### config.mk
export PLATFORM = ihp-sg13g2
export DESIGN_NAME = alu_operand_stage
export DESIGN_NICKNAME = d
export VERILOG_FILES = /design/src/rtl/alu_operand_stage.sv
export SDC_FILE = /design/constraint.sdc
export NUM_CORES = 1
export LEC_CHECK = 0
export BUFFER_PORTS_ARGS = -buffer_cell sg13g2_buf_2
export CAP_MARGIN = 25
export CELL_PAD_IN_SITES_DETAIL_PLACEMENT = 0
export CELL_PAD_IN_SITES_GLOBAL_PLACEMENT = 1
export CORE_MARGIN = 24
export CORE_UTILIZATION = 40
export DETAILED_ROUTE_END_ITERATION = 8
export PLACE_DENSITY_LB_ADDON = 0.15
export SLEW_MARGIN = 0
export SYNTH_ARGS = -nofsm -noshare
export SYNTH_HDL_FRONTEND = slang
export SYNTH_SLANG_ARGS = --single-unit
export TNS_END_PERCENT = 30
### constraint.sdc
create_clock -name clk_i -period 3.8 [get_ports clk_i]
set_input_delay 0.76 -clock clk_i [delete_from_list [all_inputs] [get_ports clk_i]]
set_output_delay 0.76 -clock clk_i [all_outputs]
set_load 0.01 [all_outputs]
### src/rtl/alu_operand_stage.sv
// ---------------------------------------------------------------------------
// alu_operand_stage
//   Issue stage in front of the ALU. Selects operand sources (rs1/PC and
//   rs2/imm), resolves read-after-write hazards against the EX and MEM
//   stages, and registers {op, operand_a, operand_b, rd} behind a two-entry
//   valid/ready skid buffer so the ALU always sees stable registered values.
//
//   Optional feature macro: ALU_OPSTAGE_FWD_EN
//     defined     : EX/MEM bypass; stall only on an EX match with ex_pending_i.
//     not defined : no bypass; stall on any used rs matching a write-enabled
//                   EX or MEM destination (interlock until writeback).
//
// Ports
//   clk_i, rst_i         clock (rising edge), async active-high reset
//   flush_i              drop all held and same-cycle incoming ops
//   in_valid_i/in_ready_o  upstream handshake
//   in_op_i .. in_rd_i   decoded op, register data, immediate, PC, selects
//   ex_* / mem_*         downstream writer info used for bypass / interlock
//   out_valid_o/out_ready_i  ALU-side handshake
//   out_op_o, out_a_o, out_b_o, out_rd_o  registered op towards the ALU
// ---------------------------------------------------------------------------
module alu_operand_stage #(
  parameter int XLEN       = 32,
  parameter int REG_ADDR_W = 5
) (
  input  logic                  clk_i,
  input  logic                  rst_i,
  input  logic                  flush_i,
  input  logic                  in_valid_i,
  output logic                  in_ready_o,
  input  logic [3:0]            in_op_i,
  input  logic [REG_ADDR_W-1:0] in_rs1_addr_i,
  input  logic [REG_ADDR_W-1:0] in_rs2_addr_i,
  input  logic [XLEN-1:0]       in_rs1_data_i,
  input  logic [XLEN-1:0]       in_rs2_data_i,
  input  logic [XLEN-1:0]       in_imm_i,
  input  logic [XLEN-1:0]       in_pc_i,
  input  logic                  in_use_pc_i,
  input  logic                  in_use_imm_i,
  input  logic [REG_ADDR_W-1:0] in_rd_i,
  input  logic                  ex_wr_en_i,
  input  logic [REG_ADDR_W-1:0] ex_rd_i,
  input  logic [XLEN-1:0]       ex_data_i,
  input  logic                  ex_pending_i,
  input  logic                  mem_wr_en_i,
  input  logic [REG_ADDR_W-1:0] mem_rd_i,
  input  logic [XLEN-1:0]       mem_data_i,
  output logic                  out_valid_o,
  input  logic                  out_ready_i,
  output logic [3:0]            out_op_o,
  output logic [XLEN-1:0]       out_a_o,
  output logic [XLEN-1:0]       out_b_o,
  output logic [REG_ADDR_W-1:0] out_rd_o
);

  localparam logic [3:0] ALU_NONE = 4'd0;

  // hazard detection
  logic            w_use_rs1, w_use_rs2;
  logic            w_ex_hit1, w_ex_hit2, w_mem_hit1, w_mem_hit2;
  logic            w_stall, w_accept, w_main_free;
  logic [XLEN-1:0] w_rs1_val, w_rs2_val, w_a, w_b;

  // main (output) entry and skid entry
  logic                  r_main_valid, r_skid_valid, r_in_ready;
  logic [3:0]            r_main_op, r_skid_op;
  logic [XLEN-1:0]       r_main_a, r_main_b, r_skid_a, r_skid_b;
  logic [REG_ADDR_W-1:0] r_main_rd, r_skid_rd;

  // A source only matters when it is actually selected; x0 never hazards.
  assign w_use_rs1  = ~in_use_pc_i  & (in_rs1_addr_i != {REG_ADDR_W{1'b0}});
  assign w_use_rs2  = ~in_use_imm_i & (in_rs2_addr_i != {REG_ADDR_W{1'b0}});
  assign w_ex_hit1  = ex_wr_en_i  & (ex_rd_i  == in_rs1_addr_i);
  assign w_ex_hit2  = ex_wr_en_i  & (ex_rd_i  == in_rs2_addr_i);
  assign w_mem_hit1 = mem_wr_en_i & (mem_rd_i == in_rs1_addr_i);
  assign w_mem_hit2 = mem_wr_en_i & (mem_rd_i == in_rs2_addr_i);

  // Register value resolution and stall generation
  always_comb begin
    w_rs1_val = {XLEN{1'b0}};
    w_rs2_val = {XLEN{1'b0}};
    w_stall   = 1'b0;
`ifdef ALU_OPSTAGE_FWD_EN
    // EX is younger than MEM, so it wins when both target the same register.
    if (in_rs1_addr_i == {REG_ADDR_W{1'b0}}) begin
      w_rs1_val = {XLEN{1'b0}};
    end else if (w_ex_hit1) begin
      w_rs1_val = ex_data_i;
    end else if (w_mem_hit1) begin
      w_rs1_val = mem_data_i;
    end else begin
      w_rs1_val = in_rs1_data_i;
    end
    if (in_rs2_addr_i == {REG_ADDR_W{1'b0}}) begin
      w_rs2_val = {XLEN{1'b0}};
    end else if (w_ex_hit2) begin
      w_rs2_val = ex_data_i;
    end else if (w_mem_hit2) begin
      w_rs2_val = mem_data_i;
    end else begin
      w_rs2_val = in_rs2_data_i;
    end
    w_stall = in_valid_i & ex_pending_i &
              ((w_use_rs1 & w_ex_hit1) | (w_use_rs2 & w_ex_hit2));
`else
    w_rs1_val = (in_rs1_addr_i == {REG_ADDR_W{1'b0}}) ? {XLEN{1'b0}} : in_rs1_data_i;
    w_rs2_val = (in_rs2_addr_i == {REG_ADDR_W{1'b0}}) ? {XLEN{1'b0}} : in_rs2_data_i;
    w_stall   = in_valid_i &
                ((w_use_rs1 & (w_ex_hit1 | w_mem_hit1)) |
                 (w_use_rs2 & (w_ex_hit2 | w_mem_hit2)));
`endif
  end

`ifndef ALU_OPSTAGE_FWD_EN
  // Bypass data is not consumed without forwarding.
  logic w_unused_fwd;
  assign w_unused_fwd = ^{ex_data_i, mem_data_i, ex_pending_i};
`endif

  assign w_a = in_use_pc_i  ? in_pc_i  : w_rs1_val;
  assign w_b = in_use_imm_i ? in_imm_i : w_rs2_val;

  // r_in_ready tracks "skid not full"; a hazard stall masks it combinationally
  // so the producer sees the stall in the same cycle.
  assign in_ready_o  = r_in_ready & ~w_stall;
  assign w_accept    = in_valid_i & in_ready_o & ~flush_i;
  assign w_main_free = ~r_main_valid | out_ready_i;

  // Two-entry skid buffer: main drives the outputs, skid catches one op
  // accepted while main is blocked.
  always_ff @(posedge clk_i or posedge rst_i) begin
    if (rst_i) begin
      r_main_valid <= 1'b0;
      r_main_op    <= ALU_NONE;
      r_main_a     <= {XLEN{1'b0}};
      r_main_b     <= {XLEN{1'b0}};
      r_main_rd    <= {REG_ADDR_W{1'b0}};
      r_skid_valid <= 1'b0;
      r_skid_op    <= ALU_NONE;
      r_skid_a     <= {XLEN{1'b0}};
      r_skid_b     <= {XLEN{1'b0}};
      r_skid_rd    <= {REG_ADDR_W{1'b0}};
      r_in_ready   <= 1'b1;
    end else if (flush_i) begin
      r_main_valid <= 1'b0;
      r_skid_valid <= 1'b0;
      r_in_ready   <= 1'b1;
    end else if (w_main_free) begin
      if (r_skid_valid) begin
        // skid is full here, so in_ready was low and nothing new is accepted
        r_main_valid <= 1'b1;
        r_main_op    <= r_skid_op;
        r_main_a     <= r_skid_a;
        r_main_b     <= r_skid_b;
        r_main_rd    <= r_skid_rd;
        r_skid_valid <= 1'b0;
        r_in_ready   <= 1'b1;
      end else if (w_accept) begin
        r_main_valid <= 1'b1;
        r_main_op    <= in_op_i;
        r_main_a     <= w_a;
        r_main_b     <= w_b;
        r_main_rd    <= in_rd_i;
      end else begin
        // outputs keep their last values when empty
        r_main_valid <= 1'b0;
      end
    end else if (w_accept) begin
      r_skid_valid <= 1'b1;
      r_skid_op    <= in_op_i;
      r_skid_a     <= w_a;
      r_skid_b     <= w_b;
      r_skid_rd    <= in_rd_i;
      r_in_ready   <= 1'b0;
    end
  end

  assign out_valid_o = r_main_valid;
  assign out_op_o    = r_main_op;
  assign out_a_o     = r_main_a;
  assign out_b_o     = r_main_b;
  assign out_rd_o    = r_main_rd;

endmodule

Word level (Yosys, flattened, before mapping)
Cells that the tools add are included.
{"block": "word_totals", "register_bits": 149, "inputBits": 231, "out_inout_bits": 75, "word_cells": 71}
{"block": "classes", "eq_ne": 5, "mux": 23, "bitwise": 22, "n_reduce_logical": 10}
{"cell": "32-bit 2-to-1 mux", "count": 8}
{"cell": "5-bit == test", "count": 4}
{"cell": "1-bit AND", "count": 12}
{"cell": "1-bit 2-to-1 mux", "count": 11}
{"cell": "5-bit zero test", "count": 2}
{"cell": "5-bit 2-to-1 mux", "count": 2}
{"cell": "5-bit nonzero test", "count": 2}
{"cell": "4-bit 2-to-1 mux", "count": 2}
{"cell": "1-bit inverter", "count": 6}
{"cell": "3-bit AND reduction", "count": 2}
{"cell": "1-bit OR", "count": 4}
{"cell": "2-bit nonzero test", "count": 2}
{"cell": "3-bit by 2-bit != test with 1-bit output, second input constant", "count": 1}
{"cell": "3-bit nonzero test", "count": 1}
{"cell": "2-bit AND reduction", "count": 1}

Longest topological paths before layout
Gate-level depths: netlist of the first run.
{"block": "logic_depth", "ltp_word": 14, "ltp_mapped": 10, "mapped_depth_nobuf": 7}

Worst setup path after synthesis of the first run
OpenSTA, ideal clock, no wires.
{"block": "synth_path", "kind": "input to output", "startpoint": "input in_rs2_addr_i[4]", "endpoint": "output in_ready_o", "t_arrival_ns": 1.331, "required_ns": 3.040, "slack_ns": 1.709, "stages": 6, "n_path_buf": 0, "cell_sequence": "xor2_1 -> nor4_2 -> a22oi_1 -> nand2b_2 -> nand2_1 -> a21oi_1"}
{"block": "synth_between", "elab_chain_len": 8, "word_cells_on_any_way": 12, "classes_between": "eq/ne: 2; bitwise: 9; reduce/logical: 1"}
{"element": "from (decl)", "line_no": "33", "source": "input logic [REG_ADDR_W-1:0] in_rs2_addr_i,"}
{"element": "5-bit == test, on equally long branches", "line_no": "74, 76"}
{"element": "1-bit AND, on equally long branches", "line_no": "74, 76"}
{"element": "1-bit OR", "line_no": "110", "source": "(w_use_rs2 & (w_ex_hit2 | w_mem_hit2)));"}
{"element": "1-bit AND *", "line_no": "110"}
{"element": "1-bit OR *", "line_no": "109", "source": "((w_use_rs1 & (w_ex_hit1 | w_mem_hit1)) |"}
{"element": "1-bit AND *", "line_no": "108", "source": "w_stall = in_valid_i &"}
{"element": "1-bit inverter *", "line_no": "125", "source": "assign in_ready_o = r_in_ready & ~w_stall;"}
{"element": "1-bit AND *", "line_no": "125"}
{"element": "to (decl)", "line_no": "30", "source": "output logic in_ready_o,"}
Mark *: on every way between the ends. The rest lies on a longest branch, timed or not.

Final worst setup path of the first run
{"block": "layout_path", "startpoint": "input in_rs2_addr_i[0]", "endpoint": "output in_ready_o"}
The elaborated chain is that of the path after synthesis.

==> metrics.md, run 1 <==
| Metric | Value |
|---|---|
| Initial DRC count | 226 |
| Syn Area/Cell | 19.3 um^2 |
| Top cells by area, synth | dfrbpq_1 53%, a22oi_1 10%, o21ai_1 9.9% |
| Post-synthesis cell area | 0.0139 mm^2 |
| Critical Path Most Common Cell | buf_2 |
| Cells after Synth | 719 |
| Final net count | 1,286 |
| Actual slew at the worst max-slew pin | 0.330 ns |
| Netlist cell types | 29 |
| Buffers from clock root to sink, at most | 3 |
| Crit Path Class | in2out |
| WP data required | 3.04 ns |
| Final wirelength | 34,100 um |
| Drt drc | 0 |
| Critical Path Fanout Max | 3 |
| Setup crit end kind | primary output |
| # H-tree levels | 5 |
| PortBufs | 240 |
| # resized after CTS | 0 |
| #FFs+latches synth | 149 |
| Final worst clock skew | 0.00443 ns |
| Slew HR | 86.9% |
| CTS buffer count | 49 |
| Metal3 wire len | 16,200 um |
| Worst hold path type | reg2reg |
| Die Wd | 234 um |
| Worst IR Drop VDD | 0.00672 V |
| DR pass1 iterations | 4 |
| GP Congestion | 0.588 |
| Setup TNS | 0 ns |
| Synth warn | 1 |
| Layout Utilization | 50.3% |
| WL Metal2 | 17,500 um |
| Post-DRT Antenna Nets | 0 |
| Core area | 0.0337 mm^2 |
| Commonest register cell after synthesis | dfrbpq_1 |
| Arr. time, crit path | 1.59 ns |
| Die Area | 0.0549 mm^2 |
| Fin. Hold Viols | 0 |
| Setup bufs post-CTS | 0 |
| CP Launch Type | primary input |
| Drt wl/cell | 32.0 um |
| Global Route Usage Sum | 8.11% |
| Max Fclk | 0.426 GHz |
| Crit-path max cell delay | 0.15 ns |
| Antenna cells | 0 |
| Power Density | 314 mW/mm^2 |
| Vias in the first global route | 7,110 |
| Boundary Pins | 306 |
| CTS tree | done |
| Largest net degree at the start of global routing | 17 |
| First-pass GRT wire length | 51,200 um |
| Initial core utilization | 41.1% |
| DR WL Metal4 | 353 um |
| Largest area contributor in the netlist | dfrbpq_1 |
| Post-DP HPWL | 27,400 um |
| Final setup viols | 0 |
| Root buf cell | buf_8 |
| Final Max Slew Viols | 0 |
| Clk slew on worst S/H paths | 0.02 ns |
| Tmin final | 2.35 ns |
| RSZ-0062 raised after global routing | no |
| Syn nets | 950 |
| Post-synthesis sequential area ratio | 52.6% |
| CTS sink count | 149 |
| Vias after detailed routing | 6,662 |
| Failing checks | max-fanout violations |
| Status | complete, but fails checks |
| Initial antenna violation count | 0 |
| Area Growth Syn to Fin | 22.3% |
| N_taps | 0 |
| Layout cell share with drive strength beyond 1 | 29.8% |
| Avg Vias per Cell | 6.26 |
| Final worst-path cycle share | 61.8% |
| Pins over their fanout limit | 1 |
| Max cap viols | 0 |
| Total gr overflow | 0 |
| CP Cell Sequence | buf_2 > xor2_1 > nor4_2 > a22oi_1 > nand2b_2 > nand2_1 > a21oi_1 > buf_2 |
| DIE HEIGHT | 234 um |
| Static Leak | 1160 nW |
| Post-CTS Hold Buffers | 0 |
| Slowest CP cell | nor4_2 |
| Worst-Skew Late Latency | 0.37 ns |
| Synth top area share | 52.6% |
| Std-Cell Rows | 48 |
[cells in the final DEF (no fill, tap or decap), drive strengths merged]
cell type,netlist,routed
a21o,67,67
a21oi,4,4
a221oi,1,1
a22oi,133,133
and2,4,4
buf,60,400
dfrbpq,149,149
inv,14,25
nand2,84,84
nand2b,10,10
nand3,3,3
nor2,1,1
nor3,3,3
nor4,6,6
o21ai,152,152
or2,2,2
xnor2,4,4
xor2,16,16
[flip-flops by register name (all words and copies together), names as in the netlist]
signal        cells
out_rd_o          5
r_skid_rd         5
r_skid_a         32
r_in_ready        1
out_valid_o       1
r_skid_valid      1
out_op_o          4
r_skid_op         4
r_skid_b         32
out_a_o          32
out_b_o          32
[cells in the mapped netlist, types with 4 or more instances]
library cell,n
a21o_1,67
a22oi_1,133
buf_1,7
buf_16,8
buf_2,4
buf_4,5
buf_8,36
dfrbpq_1,149
inv_1,14
nand2_1,74
nand2_2,10
nand2b_1,7
nor4_2,6
o21ai_1,152
xnor2_1,4
xor2_1,16
[worst max-delay path: cells and delay by family]
family | cells | cell delay [ns]
AND/OR/NAND/NOR | 3 | 0.35
buffers and inverters | 2 | 0.18
AO/OA/AOI/OAI | 2 | 0.18
XOR/XNOR | 1 | 0.12
[power breakdown]
group | internal, mW | total (mW) | switching (mW)
Combinational | 0.342 | 0.717 | 0.374
Clock | 1.26 | 1.80 | 0.548
Sequential | 2.65 | 2.81 | 0.167
Total | 4.24 | 5.33 | 1.09
[kinds of logic after synthesis]
group	after synthesis	synth area share, %
compound gates	357	26.9
xor+xnor	20	2.09
buf+inv	80	11.1
flops	149	52.6
simple gates	113	7.29
[cell type report]
class                   instances  area [um^2]
clock buffers                  49         1500
clock inverters                11         59.9
fillers                      1953        16700
inverters                      14         76.2
multi-input cells             490         5030
flip-flops and latches        149         7300
repair buffers                351         2990
[per-layer routing]
metal   track usage [%]  part of all wire, %
Metal3             13.6                   47
Metal2             19.4                   51
Metal4                0                  1.0
Metal5                0                0.023
[through the flow]
stage | instance area (um^2) | power (mW) | setup slack, ns | hold slack (ns) | cells
finish | 17000 | 5.33 | 1.45 | 0.280 | 1064
CTS | 17000 | 5.37 | 1.43 | 0.284 | 1064
global route | 17000 | 5.55 | 1.37 | 0.294 | 1064
detailed placement | 15400 | 3.56 | 1.23 | 0.277 | 1004
global placement | 15400 | 3.52 | 1.28 | 0.272 | 1004
floorplan | 13900 | 3.24 | 0.293 | 0.263 | 719
[final timing paths]
| check | from | to | slack (ns) | cells past startpoint |
|---|---|---|---|---|
| worst max-delay path | in_rs2_addr_i[0] | in_ready_o | 1.45 | 8 |
| worst min-delay path | r_skid_a[11]$_DFFE_PP0P_ | r_skid_a[11]$_DFFE_PP0P_ | 0.28 | 2 |
| worst max register to register | out_valid_o$_DFFE_PP0P_ | out_b_o[28]$_DFFE_PP0P_ | 2.09 | 9 |
| worst min register to register | r_skid_a[11]$_DFFE_PP0P_ | r_skid_a[11]$_DFFE_PP0P_ | 0.28 | 2 |
| max in group asynchronous | rst_i | out_b_o[19]$_DFFE_PP0P_ | 2.06 | 6 |
| min in group asynchronous | rst_i | out_a_o[5]$_DFFE_PP0P_ | 0.75 | 2 |
No activity file was read; power rests on OpenSTA's default activity.
==> inputs of run 2 (changes only) <==
--- a/config.mk
+++ b/config.mk
@@ -5,12 +5,13 @@
 export SDC_FILE = /design/constraint.sdc
 export NUM_CORES = 1
 export LEC_CHECK = 0
+export ABC_AREA = 1
 export BUFFER_PORTS_ARGS = -buffer_cell sg13g2_buf_2
 export CAP_MARGIN = 25
 export CELL_PAD_IN_SITES_DETAIL_PLACEMENT = 0
 export CELL_PAD_IN_SITES_GLOBAL_PLACEMENT = 1
 export CORE_MARGIN = 24
-export CORE_UTILIZATION = 40
+export CORE_UTILIZATION = 35
 export DETAILED_ROUTE_END_ITERATION = 8
 export PLACE_DENSITY_LB_ADDON = 0.15
 export SLEW_MARGIN = 0
==> constraint.sdc (replaced) <==
create_clock -name clk_i -period 2.16 [get_ports clk_i]
set_input_delay 0.432 -clock clk_i [delete_from_list [all_inputs] [get_ports clk_i]]
set_output_delay 0.432 -clock clk_i [all_outputs]
set_load 0.01 [all_outputs]
==> metrics.md, run 2 <==
| Metric | Value |
|---|---|
| Status | complete, but fails checks |
| Failing checks | max-fanout violations |
| WP data required | 2.41 ns |
| Layout cell share with drive strength beyond 1 | 24.8% |
| Post-CTS Hold Buffers | 0 |
| Largest net degree at the start of global routing | 17 |
| Initial core utilization | 35.9% |
| Syn nets | 1,123 |
| #FFs+latches synth | 149 |
| Root buf cell | buf_8 |
| RSZ-0062 raised after global routing | no |
| N_taps | 0 |
| Arr. time, crit path | 1.86 ns |
| Critical Path Fanout Max | 8 |
| # H-tree levels | 5 |
| Pwr Total | 9.21 mW |
| Die Area | 0.0603 mm^2 |
| Hold WS | 0.251 ns |
| Post-DRT Antenna Nets | 0 |
| Worst-Skew Late Latency | 0.37 ns |
| Flop2flop setup slack | 0.77 ns |
| Avg Vias per Cell | 5.56 |
| HP Start | in_rd_i[4] |
| PortBufs | 240 |
| Drt drc | 0 |
| DR pass1 iterations | 4 |
| Core area | 0.0380 mm^2 |
| Area Growth Syn to Fin | 30.0% |
| Final net count | 1,481 |
| DIE HEIGHT | 246 um |
| Initial DRC count | 263 |
| Vias after detailed routing | 6,999 |
| Die Wd | 246 um |
| Layout Utilization | 46.7% |
| CP Launch Type | primary input |
| Setup TNS | 0 ns |
| Vias in the first global route | 7,787 |
| Post-DP HPWL | 28,400 um |
| Post-synthesis sequential area ratio | 53.4% |
| Antenna cells | 0 |
| Max Fclk | 0.621 GHz |
| Worst hold path type | in2reg |
| Initial antenna violation count | 0 |
| Synth warn | 1 |
| Actual slew at the worst max-slew pin | 0.267 ns |
| Setup bufs post-CTS | 0 |
| Tmin final | 1.61 ns |
| Fin. Hold Viols | 0 |
| Final wirelength | 35,200 um |
| Most common cell after layout, fill and taps aside | nand2_1 |
| Largest area contributor in the netlist | dfrbpq_1 |
| Setup crit end kind | flip-flop |
| Final setup viols | 0 |
| CTS sink count | 149 |
| GP Congestion | 0.574 |
| Worst R2R Start | r_skid_valid$_DFFE_PP0P_ |
| Global Route Usage Sum | 7.67% |
| Most frequent cells in the layout | 255 x nand2_1, 250 x buf_2, 149 x dfrbpq_1 |
| Total gr overflow | 0 |
| First-pass GRT wire length | 53,500 um |
| Final worst-path cycle share | 74.6% |
| Final worst clock skew | 0.00706 ns |
| Clk slew on worst S/H paths | 0.03 ns |
| Pins over their fanout limit | 1 |
| # resized after CTS | 0 |
| Drt wl/cell | 28.0 um |
| Power Density | 518 mW/mm^2 |
| Cells after Synth | 892 |
| CP startpoint | in_rs2_addr_i[2] |
| Synth top area share | 53.4% |
| CTS tree | done |
| Final Max Slew Viols | 0 |
| Most instantiated library cell after synthesis | nand2_1 |
| Std-Cell Rows | 51 |
| Worst IR Drop VDD | 0.0102 V |
| Buffers from clock root to sink, at most | 3 |
| Commonest register cell after synthesis | dfrbpq_1 |
| Max cap viols | 0 |
| Post-synthesis cell area | 0.0137 mm^2 |
| Top cells by area, synth | dfrbpq_1 53%, nand2_1 14%, o21ai_1 5.7% |
| Filler cells | 2,374 |
| Slew HR | 89.3% |
| Post-synth top cells | 255 x nand2_1, 149 x dfrbpq_1, 86 x o21ai_1, 77 x nor2_1, 76 x nand3_1 |
| Crit Path Class | in2reg |
| Boundary Pins | 306 |
| Netlist cell types | 23 |
| CTS buffer count | 49 |
| Static Leak | 1360 nW |
| Syn Area/Cell | 15.3 um^2 |
[run 2: changes by cell type after synthesis, sizes merged, moves of 4 or more]
cell / change
a21o: -67
nor4: -5
nor2: +76
o21ai: -66
nand2: +173
a21oi: +66
and2: -4
buf: +10
nand2b: -8
a22oi: -69
inv: +10
xor2: -10
nand3: +73
[run 2: per-layer routing]
layer   track usage (%)  routed length, um
Metal2             16.8              17400
Metal3             14.1              17700
Metal4                0                160
Metal5                0                  0
[run 2: cell type report]
type | count | area, um^2 | share of cell area [%]
clock buffers | 49 | 1500 | 8.46
clock inverters | 11 | 59.9 | 0.337
repair buffers | 377 | 3280 | 18.4
multi-input cells | 649 | 5500 | 30.9
flip-flops and latches | 149 | 7300 | 41.1
inverters | 24 | 134 | 0.755
[run 2: worst paths after layout]
path / endpoint / depth (start not counted)
worst max-delay path: out_b_o[16]$_DFFE_PP0P_ / 15
max in group asynchronous: out_op_o[2]$_DFFE_PP0P_ / 4
worst min-delay path: r_skid_rd[4]$_DFFE_PP0P_ / 3
worst max register to register: out_a_o[18]$_DFFE_PP0P_ / 9
worst min register to register: out_a_o[3]$_DFFE_PP0P_ / 2
min in group asynchronous: r_skid_b[2]$_DFFE_PP0P_ / 3
[run 2: per-stage QoR]
step           cells  area, um^2  worst slack (ns)
2_1_floorplan    892       13700             0.224
5_1_grt         1259       17800             0.327
4_1_cts         1259       17800             0.508
3_5_place_dp    1199       16200             0.134
3_3_place_gp    1198       16200             0.214
6_report        1259       17800             0.548
[run 2: cells by family (layout without fill, tap and decap cells)]
family,Yosys count,count (layout),share of synthesized area [%]
XOR/XNOR,11,11,1.17
AND/OR/NAND/NOR,418,418,23.6
flip-flops,149,149,53.4
buffers and inverters,94,461,6.39
AO/OA/AOI/OAI,220,220,15.5
[run 2: critical path: stages]
cell and delay, ns:
buf_2 0.06, inv_1 0.07, nand2_1 0.06, nand2_1 0.04
nor2_1 0.04, nand2_1 0.04, nand2_1 0.05, nand2_1 0.05
nand4_1 0.21, nand2_2 0.15, buf_8 0.12, buf_1 0.14
buf_1 0.21, nand3_1 0.13, nand2_1 0.06
[run 2: power breakdown]
part           total, mW  internal, mW  switching (mW)
Clock               3.19          2.21           0.982
Sequential          4.88          4.66           0.218
Combinational       1.14         0.509           0.628
Total               9.21          7.38            1.83
==> inputs of run 3 (changes only) <==
--- a/config.mk
+++ b/config.mk
@@ -11,7 +11,7 @@
 export CELL_PAD_IN_SITES_DETAIL_PLACEMENT = 0
 export CELL_PAD_IN_SITES_GLOBAL_PLACEMENT = 1
 export CORE_MARGIN = 24
-export CORE_UTILIZATION = 35
+export CORE_UTILIZATION = 39
 export DETAILED_ROUTE_END_ITERATION = 8
 export PLACE_DENSITY_LB_ADDON = 0.15
 export SLEW_MARGIN = 0
==> constraint.sdc (replaced) <==
create_clock -name clk_i -period 1.6 [get_ports clk_i]
set_input_delay 0.32 -clock clk_i [delete_from_list [all_inputs] [get_ports clk_i]]
set_output_delay 0.32 -clock clk_i [all_outputs]
set_load 0.01 [all_outputs]
==> metrics.md, run 3 (synthesis gave the netlist of run 2 again) <==
| Metric | Value |
|---|---|
| Status | complete, but fails checks |
| Failing checks | max-fanout violations |
| Static Leak | 1110 nW |
| Pins over their fanout limit | 1 |
| Initial DRC count | 283 |
| Vias in the first global route | 7,641 |
| Final net count | 1,494 |
| NetSw | 2.47 mW |
| Crit Path Class | in2out |
| Placed cells | 1,212 |
| Final worst-path cycle share | 86.4% |
| Tmin final | 1.38 ns |
| Boundary Pins | 306 |
| Slew HR | 89.7% |
| DIE HEIGHT | 235 um |
| Core area | 0.0340 mm^2 |
| First-pass GRT wire length | 51,700 um |
| CTS sink count | 149 |
| Final setup viols | 0 |
| RSZ-0062 raised after global routing | no |
| Arr. time, crit path | 1.06 ns |
| Worst-Skew Late Latency | 0.37 ns |
| Initial antenna violation count | 0 |
| PortBufs | 240 |
| Antenna cells | 0 |
| Buffers from clock root to sink, at most | 3 |
| Clock network fraction of total power | 34.5% |
| Post-CTS Hold Buffers | 0 |
| Final wirelength | 34,700 um |
| Most frequent cells in the layout | 260 x buf_2, 255 x nand2_1, 149 x dfrbpq_1 |
| Drt drc | 0 |
| Post-DRT Antenna Nets | 0 |
| Actual slew at the worst max-slew pin | 0.259 ns |
| Global Route Usage Sum | 8.22% |
| Metal3 wire len | 16,900 um |
| CTS buffer count | 49 |
| GP Congestion | 0.585 |
| CP Launch Type | primary input |
| Setup bufs post-CTS | 0 |
| Layout cell share with drive strength beyond 1 | 27.0% |
| Vias after detailed routing | 7,036 |
| CTS tree | done |
| Largest net degree at the start of global routing | 17 |
| Worst IR Drop VDD | 0.0243 V |
| Drt wl/cell | 27.3 um |
| Critical Path Fanout Max | 4 |
| Pre-CTS setup slack | -0.108 ns |
| Avg Vias per Cell | 5.53 |
| # H-tree levels | 5 |
| Initial core utilization | 40.2% |
| Final worst clock skew | 0.00978 ns |
| Clk slew on worst S/H paths | 0.02 ns |
| # resized after CTS | 0 |
| Fin. Hold Viols | 0 |
| Setup crit end kind | primary output |
| Pint | 10.0 mW |
| DR pass1 iterations | 4 |
| Die Area | 0.0553 mm^2 |
| Area Growth Syn to Fin | 32.9% |
| WP data required | 1.28 ns |
| Layout Utilization | 53.5% |
| Max Fclk | 0.723 GHz |
| Post-DP HPWL | 27,900 um |
| Combinational Power Share | 12.7% |
| Std-Cell Rows | 48 |
| Setup TNS | 0 ns |
| Layout Cells excl Fill | 1,272 |
| Power Density | 687 mW/mm^2 |
| Final WS setup | 0.218 ns |
| Most common cell after layout, fill and taps aside | buf_2 |
| Reg power frac | 52.8% |
| Die Wd | 235 um |
| Pwr Total | 12.5 mW |
| WL Metal2 | 17,700 um |
| Total gr overflow | 0 |
| N_taps | 0 |
| DR WL Metal4 | 185 um |
| Sw frac | 19.8% |
| Final Max Slew Viols | 0 |
| Worst hold path type | in2reg |
| Max cap viols | 0 |
| Root buf cell | buf_8 |
run 3: changes by cell type in the layout (fill, tap and decap cells not counted), sizes merged:
| cell | before | now |
|---|---|---|
| buf | 426 | 439 |
run 3: worst max-delay path, stage by stage:
cell and delay [ns]:
buf_2 0.07, inv_2 0.05, nor2_1 0.04, nor3_1 0.13
nand3_1 0.12, nand2_1 0.05, nand2_1 0.07, nand2_1 0.06
a21oi_1 0.06, buf_2 0.10
run 3: through the flow:
stage,hold WS [ns],instance area (um^2)
floorplan,0.268,13700
global placement,0.276,16600
detailed placement,0.279,16600
CTS,0.123,18200
global route,0.121,18200
finish,0.146,18200
run 3: cell type report:
type,count,area (um^2)
fill,1974,15800
sequential,149,7300
multi-input combinational,649,5500
timing repair buffer,390,3670
clock buffer,49,1500
inverter,24,138
clock inverter,11,59.9
run 3: power by group through the flow:
stage / sequential [mW] / combinational [mW] / clock (mW)
after floorplan: 6.65 / 0.749 / 0
after global placement: 6.61 / 1.59 / 0
after detailed placement: 6.63 / 1.62 / 0
after CTS: 6.60 / 1.63 / 4.36
after global routing: 6.66 / 1.79 / 4.55
final: 6.59 / 1.59 / 4.31
run 3: path summary, 6_finish.rpt:
| kind | end | cells past startpoint | from | slack [ns] |
|---|---|---|---|---|
| setup reg to reg | out_b_o[18]$_DFFE_PP0P_ | 8 | r_skid_valid$_DFFE_PP0P_ | 0.31 |
| setup / recovery | in_ready_o | 10 | in_rs1_addr_i[2] | 0.22 |
| hold reg to reg | out_b_o[28]$_DFFE_PP0P_ | 2 | out_b_o[28]$_DFFE_PP0P_ | 0.28 |
| hold / removal | r_skid_op[1]$_DFFE_PP0P_ | 3 | in_op_i[1] | 0.15 |
| max in group asynchronous | out_b_o[0]$_DFFE_PP0P_ | 4 | rst_i | 0.87 |
| min in group asynchronous | r_skid_a[24]$_DFFE_PP0P_ | 3 | rst_i | 0.31 |
run 3: per-layer routing:
| metal | vias up | global-route usage (%) | share of wire [%] |
|---|---|---|---|
| Metal1 | 3887 | - | - |
| Metal2 | 3108 | 18.8 | 51 |
| Metal3 | 41 | 14.4 | 49 |
| Metal4 | 0 | 0 | 0.53 |
| Metal5 | - | 0 | 0 |
